## src/rtl/oneshot_multi.sv

```systemverilog
// oneshot_multi: multi-channel push-button front end.
// Each raw button input is synchronised, debounced on both press and release,
// and turned into a one-cycle registered pulse. Channel 0 counts the WIDTH-bit
// counter up and channel 1 counts it down (modulo 2^WIDTH). Higher channels
// only produce pulses.
//
// Optional feature macro: ONESHOT_AUTOREPEAT_EN
//   When defined, a held button re-pulses REPEAT_HOLD cycles after the first
//   pulse and then every REPEAT_RATE cycles until the release is accepted.
//   When undefined, no repeat logic exists and each press pulses exactly once.
//
// Per-channel FSM states:
//   state      | meaning
//   -----------+-------------------------------------------------------------
//   ST_IDLE    | button released and accepted, waiting for a high sample
//   ST_PRESS   | counting consecutive high samples, a low sample aborts
//   ST_HELD    | press accepted (pulse issued), waiting for a low sample
//   ST_RELEASE | counting consecutive low samples, a high sample re-holds

module oneshot_multi #(
    parameter int CH          = 2,
    parameter int DEB_CYCLES  = 4,
    parameter int WIDTH       = 4,
    parameter int REPEAT_HOLD = 50,
    parameter int REPEAT_RATE = 10
) (
    input  logic             clk,
    input  logic             reset,
    input  logic [CH-1:0]    ln,
    output logic [CH-1:0]    pulse,
    output logic [WIDTH-1:0] dataout
);

    localparam int             DW      = $clog2(DEB_CYCLES + 1);
    localparam logic [DW-1:0]  DEB_MAX = DW'(DEB_CYCLES);
    localparam logic [DW-1:0]  DEB_ONE = DW'(1);

`ifdef ONESHOT_AUTOREPEAT_EN
    localparam int             RPT_MAX   = (REPEAT_HOLD > REPEAT_RATE) ? REPEAT_HOLD : REPEAT_RATE;
    localparam int             RW        = $clog2(RPT_MAX + 1);
    // The repeat counter runs down to zero; the pulse fires on the terminal count.
    localparam logic [RW-1:0]  HOLD_LOAD = RW'(REPEAT_HOLD - 1);
    localparam logic [RW-1:0]  RATE_LOAD = RW'(REPEAT_RATE - 1);
`endif

    typedef enum logic [1:0] {
        ST_IDLE    = 2'd0,
        ST_PRESS   = 2'd1,
        ST_HELD    = 2'd2,
        ST_RELEASE = 2'd3
    } state_t;

    // Out-of-range parameters leave this empty marker block in the hierarchy.
    if (CH < 2 || DEB_CYCLES < 1 || REPEAT_HOLD < 1 || REPEAT_RATE < 1) begin : g_bad_params
    end

    logic [CH-1:0]    sync1_q, sync1_d;
    logic [CH-1:0]    sync2_q, sync2_d;
    logic [CH-1:0]    pulse_vec;
    logic [WIDTH-1:0] dataout_q, dataout_d;

    // Two-flop synchroniser input next-state.
    always_comb begin
        sync1_d = ln;
        sync2_d = sync1_q;
    end

    // Synchroniser registers; cleared so a held button must re-debounce after reset.
    always_ff @(posedge clk or negedge reset) begin
        if (!reset) begin
            sync1_q <= '0;
            sync2_q <= '0;
        end else begin
            sync1_q <= sync1_d;
            sync2_q <= sync2_d;
        end
    end

    for (genvar i = 0; i < CH; i++) begin : g_ch
        state_t          state_q, state_d;
        logic [DW-1:0]   cnt_q, cnt_d;
        logic            pulse_q, pulse_d;
`ifdef ONESHOT_AUTOREPEAT_EN
        logic [RW-1:0]   rpt_q, rpt_d;
`endif

        // Debounce FSM next-state, counter and pulse decode.
        always_comb begin
            state_d = state_q;
            cnt_d   = cnt_q;
            pulse_d = 1'b0;
`ifdef ONESHOT_AUTOREPEAT_EN
            rpt_d   = rpt_q;
`endif
            case (state_q)
                ST_IDLE: begin
                    if (sync2_q[i]) begin
                        state_d = ST_PRESS;
                        cnt_d   = DEB_ONE;
                    end
                end
                ST_PRESS: begin
                    if (!sync2_q[i]) begin
                        state_d = ST_IDLE;
                        cnt_d   = '0;
                    end else if (cnt_q == DEB_MAX) begin
                        state_d = ST_HELD;
                        cnt_d   = '0;
                        pulse_d = 1'b1;
`ifdef ONESHOT_AUTOREPEAT_EN
                        rpt_d   = HOLD_LOAD;
`endif
                    end else begin
                        cnt_d = cnt_q + DEB_ONE;
                    end
                end
                ST_HELD: begin
                    if (!sync2_q[i]) begin
                        state_d = ST_RELEASE;
                        cnt_d   = DEB_ONE;
`ifdef ONESHOT_AUTOREPEAT_EN
                        rpt_d   = '0;
`endif
                    end
`ifdef ONESHOT_AUTOREPEAT_EN
                    else if (rpt_q == '0) begin
                        pulse_d = 1'b1;
                        rpt_d   = RATE_LOAD;
                    end else begin
                        rpt_d = rpt_q - 1'b1;
                    end
`endif
                end
                ST_RELEASE: begin
                    if (sync2_q[i]) begin
                        // Release bounce: back to held, no new pulse.
                        state_d = ST_HELD;
                        cnt_d   = '0;
`ifdef ONESHOT_AUTOREPEAT_EN
                        rpt_d   = HOLD_LOAD;
`endif
                    end else if (cnt_q == DEB_MAX) begin
                        state_d = ST_IDLE;
                        cnt_d   = '0;
                    end else begin
                        cnt_d = cnt_q + DEB_ONE;
                    end
                end
                default: begin
                    state_d = ST_IDLE;
                    cnt_d   = '0;
                end
            endcase
        end

        // Per-channel FSM, debounce counter and registered pulse.
        always_ff @(posedge clk or negedge reset) begin
            if (!reset) begin
                state_q <= ST_IDLE;
                cnt_q   <= '0;
                pulse_q <= 1'b0;
`ifdef ONESHOT_AUTOREPEAT_EN
                rpt_q   <= '0;
`endif
            end else begin
                state_q <= state_d;
                cnt_q   <= cnt_d;
                pulse_q <= pulse_d;
`ifdef ONESHOT_AUTOREPEAT_EN
                rpt_q   <= rpt_d;
`endif
            end
        end

        assign pulse_vec[i] = pulse_q;
    end

    // Up/down counter next value; simultaneous up and down cancel out.
    always_comb begin
        dataout_d = dataout_q;
        case ({pulse_vec[1], pulse_vec[0]})
            2'b01:   dataout_d = dataout_q + 1'b1;
            2'b10:   dataout_d = dataout_q - 1'b1;
            default: dataout_d = dataout_q;
        endcase
    end

    // Counter register, wraps naturally at the WIDTH boundary.
    always_ff @(posedge clk or negedge reset) begin
        if (!reset) begin
            dataout_q <= '0;
        end else begin
            dataout_q <= dataout_d;
        end
    end

    assign pulse   = pulse_vec;
    assign dataout = dataout_q;

endmodule
```

## config.mk

```make
export PLATFORM = ihp-sg13g2
export DESIGN_NAME = oneshot_multi
export DESIGN_NICKNAME = d
export VERILOG_FILES = /design/src/rtl/oneshot_multi.sv
export SDC_FILE = /design/constraint.sdc
export NUM_CORES = 1
export LEC_CHECK = 0
export ABC_AREA = 1
export BUFFER_PORTS_ARGS = -buffer_cell sg13g2_buf_2
export CORE_AREA = 24 24 87 90
export CTS_BUF_LIST = sg13g2_buf_4
export DETAILED_ROUTE_END_ITERATION = 6
export DIE_AREA = 0 0 111 114
export GPL_ROUTABILITY_DRIVEN = 0
export GPL_TIMING_DRIVEN = 0
export HOLD_SLACK_MARGIN = 0.02
export PLACE_DENSITY = 0.61
export SLEW_MARGIN = 20
export SYNTH_ARGS = -nofsm -noshare
export SYNTH_HDL_FRONTEND = slang
export SYNTH_SLANG_ARGS = --single-unit
```

## constraint.sdc

```tcl
create_clock -name clk -period 0.8 [get_ports clk]
set_input_delay 0.16 -clock clk [delete_from_list [all_inputs] [get_ports clk]]
set_output_delay 0.16 -clock clk [all_outputs]
set_load 0.01 [all_outputs]
```

==> results of run 1 <==
## final cells by class
| class | count | area, um^2 | area share [%] |
|---|---|---|---|
| clock buffer | 5 | 72.6 | 3.72 |
| buffer | 2 | 14.5 | 0.744 |
| inverter | 16 | 94.3 | 4.84 |
| timing repair buffer | 23 | 187 | 9.58 |
| multi-input combinational | 60 | 593 | 30.4 |
| sequential | 20 | 989 | 50.7 |
## placed cells by master (no fill, tap or decap), drive strengths merged
cell type / Yosys / layout
nor2: 12 / 12
dfrbpq: 20 / 20
o21ai: 4 / 4
a21o: 1 / 1
nand2b: 4 / 4
xnor2: 5 / 5
a22oi: 1 / 1
nand3: 4 / 4
nand2: 18 / 18
xor2: 1 / 1
nor2b: 1 / 1
buf: 2 / 30
inv: 16 / 16
a21oi: 7 / 7
nor3: 2 / 2
## cells by family after synthesis
logic type / Yosys count / synth area share [%]
simple gates: 41 / 20.9
flops: 20 / 59.7
buf+inv: 18 / 6.30
compound gates: 13 / 7.84
xor+xnor: 6 / 5.30
## layer usage
metal,vias to the layer above,part of all wire [%],GRT usage (%)
Metal5,-,0,0
Metal4,0,0.53,0
Metal3,6,47,4.60
Metal2,287,53,6.71
Metal1,379,-,-
## through the flow
step,setup WS (ps),instances
finish,-5.34,126
global route,-99.2,126
CTS,-5.34,120
detailed placement,-42.2,110
global placement,21.4,107
floorplan,77.5,98
## flip-flops by register name, summed over array words and instances, names as in the netlist
name,cells
g_ch.state_q,4
g_ch.cnt_q,6
g_ch.pulse_q,2
dataout,4
sync1_q,2
sync2_q,2
## worst reg2reg max path, stage by stage (launching register included)
cell and delay (ps):
dfrbpq_2 200, inv_4 30, nand2_2 80, buf_2 100
xnor2_1 80, xnor2_1 110, nand2_1 60, nand2_1 40
## power breakdown
group / switching (mW) / internal, mW / total, mW
Clock: 0.192 / 0.229 / 0.421
Combinational: 0.425 / 0.350 / 0.775
Sequential: 0.125 / 1.77 / 1.89
## timing repair
action / in CTS / in global routing
gates resized for setup: 2 / 15
setup buffers: 5 / 6
endpoints found under the setup margin: 3 / 13
pin swaps: 4 / 10
hold buffers: 0 / 0
## how the worst min path moves through the flow
stage                from         end  slack, ps  cells after the start
2_1_floorplan  sync1_q[0]  sync2_q[0]        180                      0
3_3_place_gp   sync1_q[0]  sync2_q[0]        180                      0
3_5_place_dp   sync1_q[1]  sync2_q[1]        190                      0
4_1_cts             ln[0]  sync1_q[0]         60                      1
5_1_grt             ln[1]  sync1_q[1]         50                      1
6_report            ln[0]  sync1_q[0]         60                      1
==> flow_metrics.tcl, run 1 <==
set metrics [dict create \
    cp.buffers_inverters 2 \
    worstReg2RegStart "g_ch[0].pulse_q" \
    status "finished with violations" \
    cts_tree "done" \
    setup_viol_count_final 1 \
    fin_area_um2 1950 \
    synth.distinct_cells 20 \
    violations "setup timing" \
    clock-sinks 20 \
    drv_fanout 0 \
    cts_max_path_buffers 2 \
    critPathRequiredTime_ps 860 \
    drt_iter0_markers 43 \
    taps 0 \
    grt_first_pass_wirelength_um 3760 \
    vias_per_cell 5.33 \
    hold_slack_ps 63.3 \
    yosys-top-cells-area "dfrbpq_1 (60%), nand2_1 (6.6%), inv_1 (5.0%)" \
    fin_total_pwr_mw 3.09 \
    cap_violations 0 \
    antenna_left 0 \
    grtUsageTotal_pct 2.76 \
    crit_start "g_ch[0].pulse_q" \
    fmax_mhz 1240 \
    setup_slack_ps -5.34 \
    gr-total-overflow 0 \
    synth_top_area_cell "dfrbpq_1" \
    r2r_slack_ps -5 \
    crit_family "flip-flops" \
    critPathArrivalTime_ps 870 \
    crit_chain "inv_4 > nand2_2 > buf_2 > xnor2_1 > xnor2_1 > nand2_1 > nand2_1" \
    layout-drive-gt1-share_pct 30.2 \
    fillers 227 \
    dr_wl_metal4_um 12 \
    fin_nets 132 \
    relSlewSlack_pct 91.1 \
    drt_wl_total_um 2270 \
    r2r-end "dataout[2]" \
    drt_pass1_iterations 4 \
    crit_fanout 4 \
    end_kind "register" \
    finalClockSkew_ps 1.44 \
    dieHeight_um 114 \
    start_util_pct 43.2 \
    path_depth 7 \
    syn_avg_cell_area_um2 16.8 \
    clkLatencyLatePin_ps 180 \
    synth_nets 102 \
    finish.utilization_pct 51.3 \
    drc 0 \
    synth_cells 98 \
    area_growth_pct 18.8 \
    powerDensity_nw_per_um2 1580 \
    period_share_pct 101 \
    cts-root-buf "buf_4" \
    synth_common_cells "dfrbpq_1 (20), inv_1 (15), nand2_1 (15)" \
    netlist_area_um2 1640 \
    min_period_ps 805 \
    rows 16 \
    cpMaxStageDelayCell "dfrbpq_2" \
    grt_max_degree 9 \
    cts.clk_slew.worst_paths_ps 40 \
    grt_pass1_vias 678 \
    post-dp-hpwl_um 1630 \
    antenna_found_initial 0 \
    ys_warn_count 1 \
    place_area_um2 1750 \
    numCtsBuffers 5 \
    htreeDepth 2 \
    synth_top_area_share_pct 59.7 \
    max_stage_delay_ps 200 \
    min-delay-path-class "in2reg" \
    grt_setup_unrepaired "true" \
    die_w_um 111 \
    vias 672 \
    ios 10 \
    cp-start-kind "register" \
    wl_metal2_um 1200 \
    synth_ff_type "dfrbpq_1" \
    p_leak_nw 124 \
    crit_type "reg2reg" \
    coreArea_um2 3800 \
    ys_seq_area_share_pct 59.7 \
    antenna_cells 0 \
    metal3WireLength_um 1060 \
    hold_viol 0 \
    wire_per_inst_um 18.0 \
    worstRegToRegCells 7 \
    crit_path_end "dataout[2]" \
    yosysMostFrequentCell "dfrbpq_1" \
    slew_violations 0 \
    portBuffers 9 \
    tns_ps -5.34 \
    ys_ff_latch 20 \
    peakVddDrop_uv 18500 \
    tightestPinTransition_ps 224 \
    dieArea_um2 12700 \
]
Power figures use the tool's default switching activity.
==> run 2, diff against run 1 <==
--- a/config.mk
+++ b/config.mk
@@ -19,3 +19,4 @@
 export SYNTH_ARGS = -nofsm -noshare
 export SYNTH_HDL_FRONTEND = slang
 export SYNTH_SLANG_ARGS = --single-unit
+export TNS_END_PERCENT = 30
==> run 2 against run 1 <==
  * The flow still finishes with violations (setup timing)
  * Design area down 1.9%
  * Total power down 1.1%
  * Clock power about the same
  * Worst hold slack about the same
  * First-iteration DRC count up 9.3%
  * Register-to-register slack about the same
  * Via count down 3.4%
  * Critical path depth unchanged
  * Combinational power down 4.5%
  * Sequential share of layout area up 0.96 points
  * Worst setup slack better by 3.3 ps
  * Critical path type unchanged
  * Critical endpoint unchanged
  * Largest power group unchanged
==> flow_metrics.tcl, run 2 (synthesized netlist as in run 1, its figures left out) <==
set metrics [dict create \
    setup_slack_ps -2.06 \
    grt_max_degree 9 \
    drt_iter0_markers 47 \
    vias 649 \
    final_common_cell "dfrbpq_1" \
    grt_setup_unrepaired "true" \
    start_util_pct 43.2 \
    layout-drive-gt1-share_pct 29.5 \
    min_period_ps 802 \
    coreArea_um2 3800 \
    cap_violations 0 \
    fin_total_pwr_mw 3.06 \
    grt_first_pass_wirelength_um 3760 \
    peakVddDrop_uv 6330 \
    fin_nets 128 \
    grt_pass1_vias 678 \
    crit_fanout 4 \
    powerDensity_nw_per_um2 1600 \
    p_leak_nw 126 \
    antenna_found_initial 0 \
    hold_viol 0 \
    area_growth_pct 16.6 \
    dieArea_um2 12700 \
    drc 0 \
    cts_tree "done" \
    critPathRequiredTime_ps 860 \
    cts.clk_slew.worst_paths_ps 40 \
    fillers 230 \
    relSlewSlack_pct 91.1 \
    vias_per_cell 5.32 \
    drv_fanout 0 \
    taps 0 \
    grtUsageTotal_pct 2.76 \
    setup_viol_count_final 1 \
    hold_buffers 0 \
    rows 16 \
    gr-total-overflow 0 \
    post-dp-hpwl_um 1630 \
    finalClockSkew_ps 1.56 \
    drt_wl_total_um 2310 \
    die_w_um 111 \
    most-common-layout-cells "dfrbpq_1 (15), nand2_1 (14), inv_1 (13)" \
    crit_type "reg2reg" \
    cp-start-kind "register" \
    numCtsBuffers 5 \
    status "finished with violations" \
    end_kind "register" \
    slew_violations 0 \
    critPathArrivalTime_ps 870 \
    clkLatencyLatePin_ps 180 \
    period_share_pct 100 \
    antenna_left 0 \
    fmax_mhz 1250 \
    drt_pass1_iterations 3 \
    clock-sinks 20 \
    dieHeight_um 114 \
    min-delay-path-class "in2reg" \
    htreeDepth 2 \
    wire_per_inst_um 18.9 \
    portBuffers 9 \
    cts-root-buf "buf_4" \
    cts_max_path_buffers 2 \
    regMostFlops "g_ch.cnt_q" \
    tightestPinTransition_ps 224 \
    preCtsSetupSlack_ps -42.2 \
    largest_register_ffs 6 \
    ios 10 \
    violations "setup timing" \
    antenna_cells 0 \
]
run 2: metrics by stage:
| stage | area (um^2) | util (%) | hold slack, ps | TNS (ps) | instances |
|---|---|---|---|---|---|
| finish | 1910 | 50.3 | 63.6 | -2.06 | 122 |
| global route | 1910 | 50.3 | 47.7 | -354 | 122 |
| CTS | 1860 | 49.0 | 57.8 | -7.58 | 120 |
| detailed placement | 1750 | 45.9 | 189 | -559 | 110 |
| global placement | 1720 | 45.3 | 185 | 0 | 107 |
| floorplan | 1640 | - | 184 | 0 | 98 |
run 2: worst paths after layout:
| kind | cells after the start | startpoint | to | slack [ps] |
|---|---|---|---|---|
| max in group asynchronous | 3 | reset | dataout[1] | 170 |
| setup reg to reg | 7 | g_ch[0].pulse_q | dataout[2] | -2 |
| min in group asynchronous | 2 | reset | g_ch[1].pulse_q | 330 |
| setup / recovery | 7 | g_ch[0].pulse_q | dataout[2] | -2 |
| hold reg to reg | 0 | sync1_q[1] | sync2_q[1] | 200 |
| hold / removal | 1 | ln[0] | sync1_q[0] | 60 |
run 2: what timing repair did:
action                     CTS  global route
setup buffers                5             2
pin swaps                    4             6
resized for setup            2            13
setup endpoints to repair    3            13
run 2: routing by layer:
layer   wire, um  GRT usage [%]  vias up
Metal1         -              -      369
Metal2      1240           6.71      278
Metal3      1060           4.60        2
Metal4         5              0        0
Metal5         0              0        -
run 2: power by group:
part / internal (mW) / total [mW] / switching [mW]
combinational: 0.324 / 0.740 / 0.417
clock: 0.229 / 0.421 / 0.192
sequential: 1.77 / 1.90 / 0.127
total: 2.32 / 3.06 / 0.736
run 2: layout make-up:
class / instances / area, um^2 / area share (%)
clock buffers: 5 / 72.6 / 3.79
multi-input cells: 60 / 586 / 30.6
plain buffers: 2 / 14.5 / 0.758
inverters: 16 / 96.2 / 5.02
flip-flops and latches: 20 / 989 / 51.7
repair buffers: 19 / 156 / 8.15
run 2: critical path: stages (launching register included):
cell      delay (ps)
dfrbpq_2         190
inv_4             30
nand2_2           80
buf_2            100
xnor2_1           80
xnor2_1          110
nand2_1           60
nand2_1           40
==> run 3, diff against run 2 <==
--- a/config.mk
+++ b/config.mk
@@ -14,7 +14,7 @@
 export GPL_ROUTABILITY_DRIVEN = 0
 export GPL_TIMING_DRIVEN = 0
 export HOLD_SLACK_MARGIN = 0.02
-export PLACE_DENSITY = 0.61
+export PLACE_DENSITY_LB_ADDON = 0.25
 export SLEW_MARGIN = 20
 export SYNTH_ARGS = -nofsm -noshare
 export SYNTH_HDL_FRONTEND = slang
==> run 3 against run 2 <==
  * The run still ends with setup timing unresolved
  * Die area unchanged
  * Count of clock-buffer cells in the layout unchanged
  * Global-route usage barely moved
  * Design area did not move
  * First-iteration DRC count down 8.5%
==> flow_metrics.tcl, run 3 (synthesized netlist as in run 1, its figures left out) <==
set metrics [dict create \
    drc 0 \
    crit_family "simple AND/OR/NAND/NOR gates" \
    seq_power_share_pct 61.4 \
    fin_nets 128 \
    grt_pass1_vias 689 \
    min-delay-path-class "in2reg" \
    worstReg2RegStart "g_ch[1].state_q[1]" \
    fin_area_um2 1910 \
    most-common-layout-cells "dfrbpq_1 (15), inv_1 (14), buf_1 (12)" \
    crit_type "reg2reg" \
    dr_wl_metal4_um 45 \
    cts.clk_slew.worst_paths_ps 40 \
    ios 10 \
    peakVddDrop_uv 8850 \
    drv_fanout 0 \
    critPathRequiredTime_ps 860 \
    hold_start "ln[1]" \
    gr-total-overflow 0 \
    tightestPinTransition_ps 227 \
    rows 16 \
    switchingPower_mw 0.756 \
    taps 0 \
    regMostFlops "g_ch.cnt_q" \
    hold_viol 0 \
    antenna_found_initial 0 \
    setup_viol_count_final 3 \
    r2r_slack_ps -10 \
    clkLatencyLatePin_ps 180 \
    finish.utilization_pct 50.3 \
    fillers 226 \
    drt_pass1_iterations 4 \
    p_sw_share_pct 24.5 \
    antenna_left 0 \
    fin_total_pwr_mw 3.09 \
    grt_max_degree 9 \
    cts_tree "done" \
    clockPowerShare_pct 13.9 \
    drt_wl_total_um 2320 \
    grt_setup_unrepaired "true" \
    crit_fanout 4 \
    dieArea_um2 12700 \
    finalClockSkew_ps 3.14 \
    status "finished with violations" \
    clock-sinks 20 \
    end_kind "register" \
    fmax_mhz 1230 \
    grtUsageTotal_pct 2.81 \
    relSlewSlack_pct 91.0 \
    cpMaxStageDelayCell "dfrbpq_2" \
    dieHeight_um 114 \
    setup_slack_ps -11.4 \
    drt_iter0_markers 43 \
    largest_register_ffs 6 \
    powerDensity_nw_per_um2 1620 \
    area_growth_pct 16.6 \
    min_period_ps 811 \
    max_stage_delay_ps 190 \
    p_leak_nw 127 \
    start_util_pct 43.2 \
    coreArea_um2 3800 \
    vias_per_cell 5.52 \
    antenna_cells 0 \
    combPwrFrac_pct 24.6 \
    period_share_pct 101 \
    grt_first_pass_wirelength_um 3820 \
    hold_buffers 0 \
    cp.buffers_inverters 0 \
    place_area_um2 1750 \
    finalNonFillerCells 122 \
    cap_violations 0 \
    slew_violations 0 \
    cts_max_path_buffers 2 \
    crit_chain "xnor2_1 > nor2_2 > nand3_1 > nand2_1 > nand2_1 > o21ai_1" \
    die_w_um 111 \
    vias 673 \
    violations "setup timing" \
    cts-root-buf "buf_4" \
    numCtsBuffers 5 \
    post-dp-hpwl_um 1710 \
    wl_metal2_um 1200 \
    cpMostUsedCell "nand2_1" \
    portBuffers 9 \
    wire_per_inst_um 19.0 \
    tns_ps -20.2 \
    cp-start-kind "register" \
    crit_start "g_ch[1].state_q[1]" \
    dp.cells 110 \
    htreeDepth 2 \
    layout-drive-gt1-share_pct 29.5 \
    critPathArrivalTime_ps 870 \
    metal3WireLength_um 1070 \
    internal-power_mw 2.34 \
    final_common_cell "dfrbpq_1" \
]
## run 3: stage by stage
step           hold slack, ps  setup slack (ps)
5_1_grt                  42.0             -84.7
6_report                 58.8             -11.4
3_3_place_gp              184              17.2
3_5_place_dp              185             -17.9
4_1_cts                  53.1             -14.5
2_1_floorplan             184              77.5
## run 3: layer usage
layer / part of all wire (%) / GRT usage [%]
Metal2: 52 / 6.40
Metal5: 0.086 / 0
Metal4: 1.9 / 0.154
Metal3: 46 / 4.89
## run 3: power groups by stage
| stage | Sequential (mW) | Clock [mW] | Combinational [mW] |
|---|---|---|---|
| 2_1_floorplan | 1.89 | 0 | 0.465 |
| 3_3_place_gp | 1.89 | 0 | 0.632 |
| 3_5_place_dp | 1.90 | 0 | 0.673 |
| 4_1_cts | 1.89 | 0.444 | 0.704 |
| 5_1_grt | 1.93 | 0.481 | 0.870 |
| 6_report | 1.90 | 0.431 | 0.762 |
## run 3: path summary, 6_finish.rpt
path	end	depth (start not counted)
setup / recovery	g_ch[1].cnt_q[2]	6
hold / removal	sync1_q[1]	1
setup reg to reg	g_ch[1].cnt_q[2]	6
hold reg to reg	sync2_q[0]	0
max in group asynchronous	dataout[1]	3
min in group asynchronous	g_ch[0].pulse_q	2
## run 3: cell type report
type / instances / area (um^2) / share of cell area, %
clock buffers: 5 / 72.6 / 3.79
flip-flops and latches: 20 / 989 / 51.7
inverters: 16 / 90.7 / 4.74
plain buffers: 2 / 14.5 / 0.758
repair buffers: 19 / 154 / 8.06
multi-input cells: 60 / 593 / 31.0
## run 3: timing repair
| action | CTS | global route |
|---|---|---|
| endpoints found under the setup margin | 4 | 11 |
| pin swaps | 2 | 3 |
| gates resized for setup | 2 | 12 |
| setup buffers | 2 | 5 |
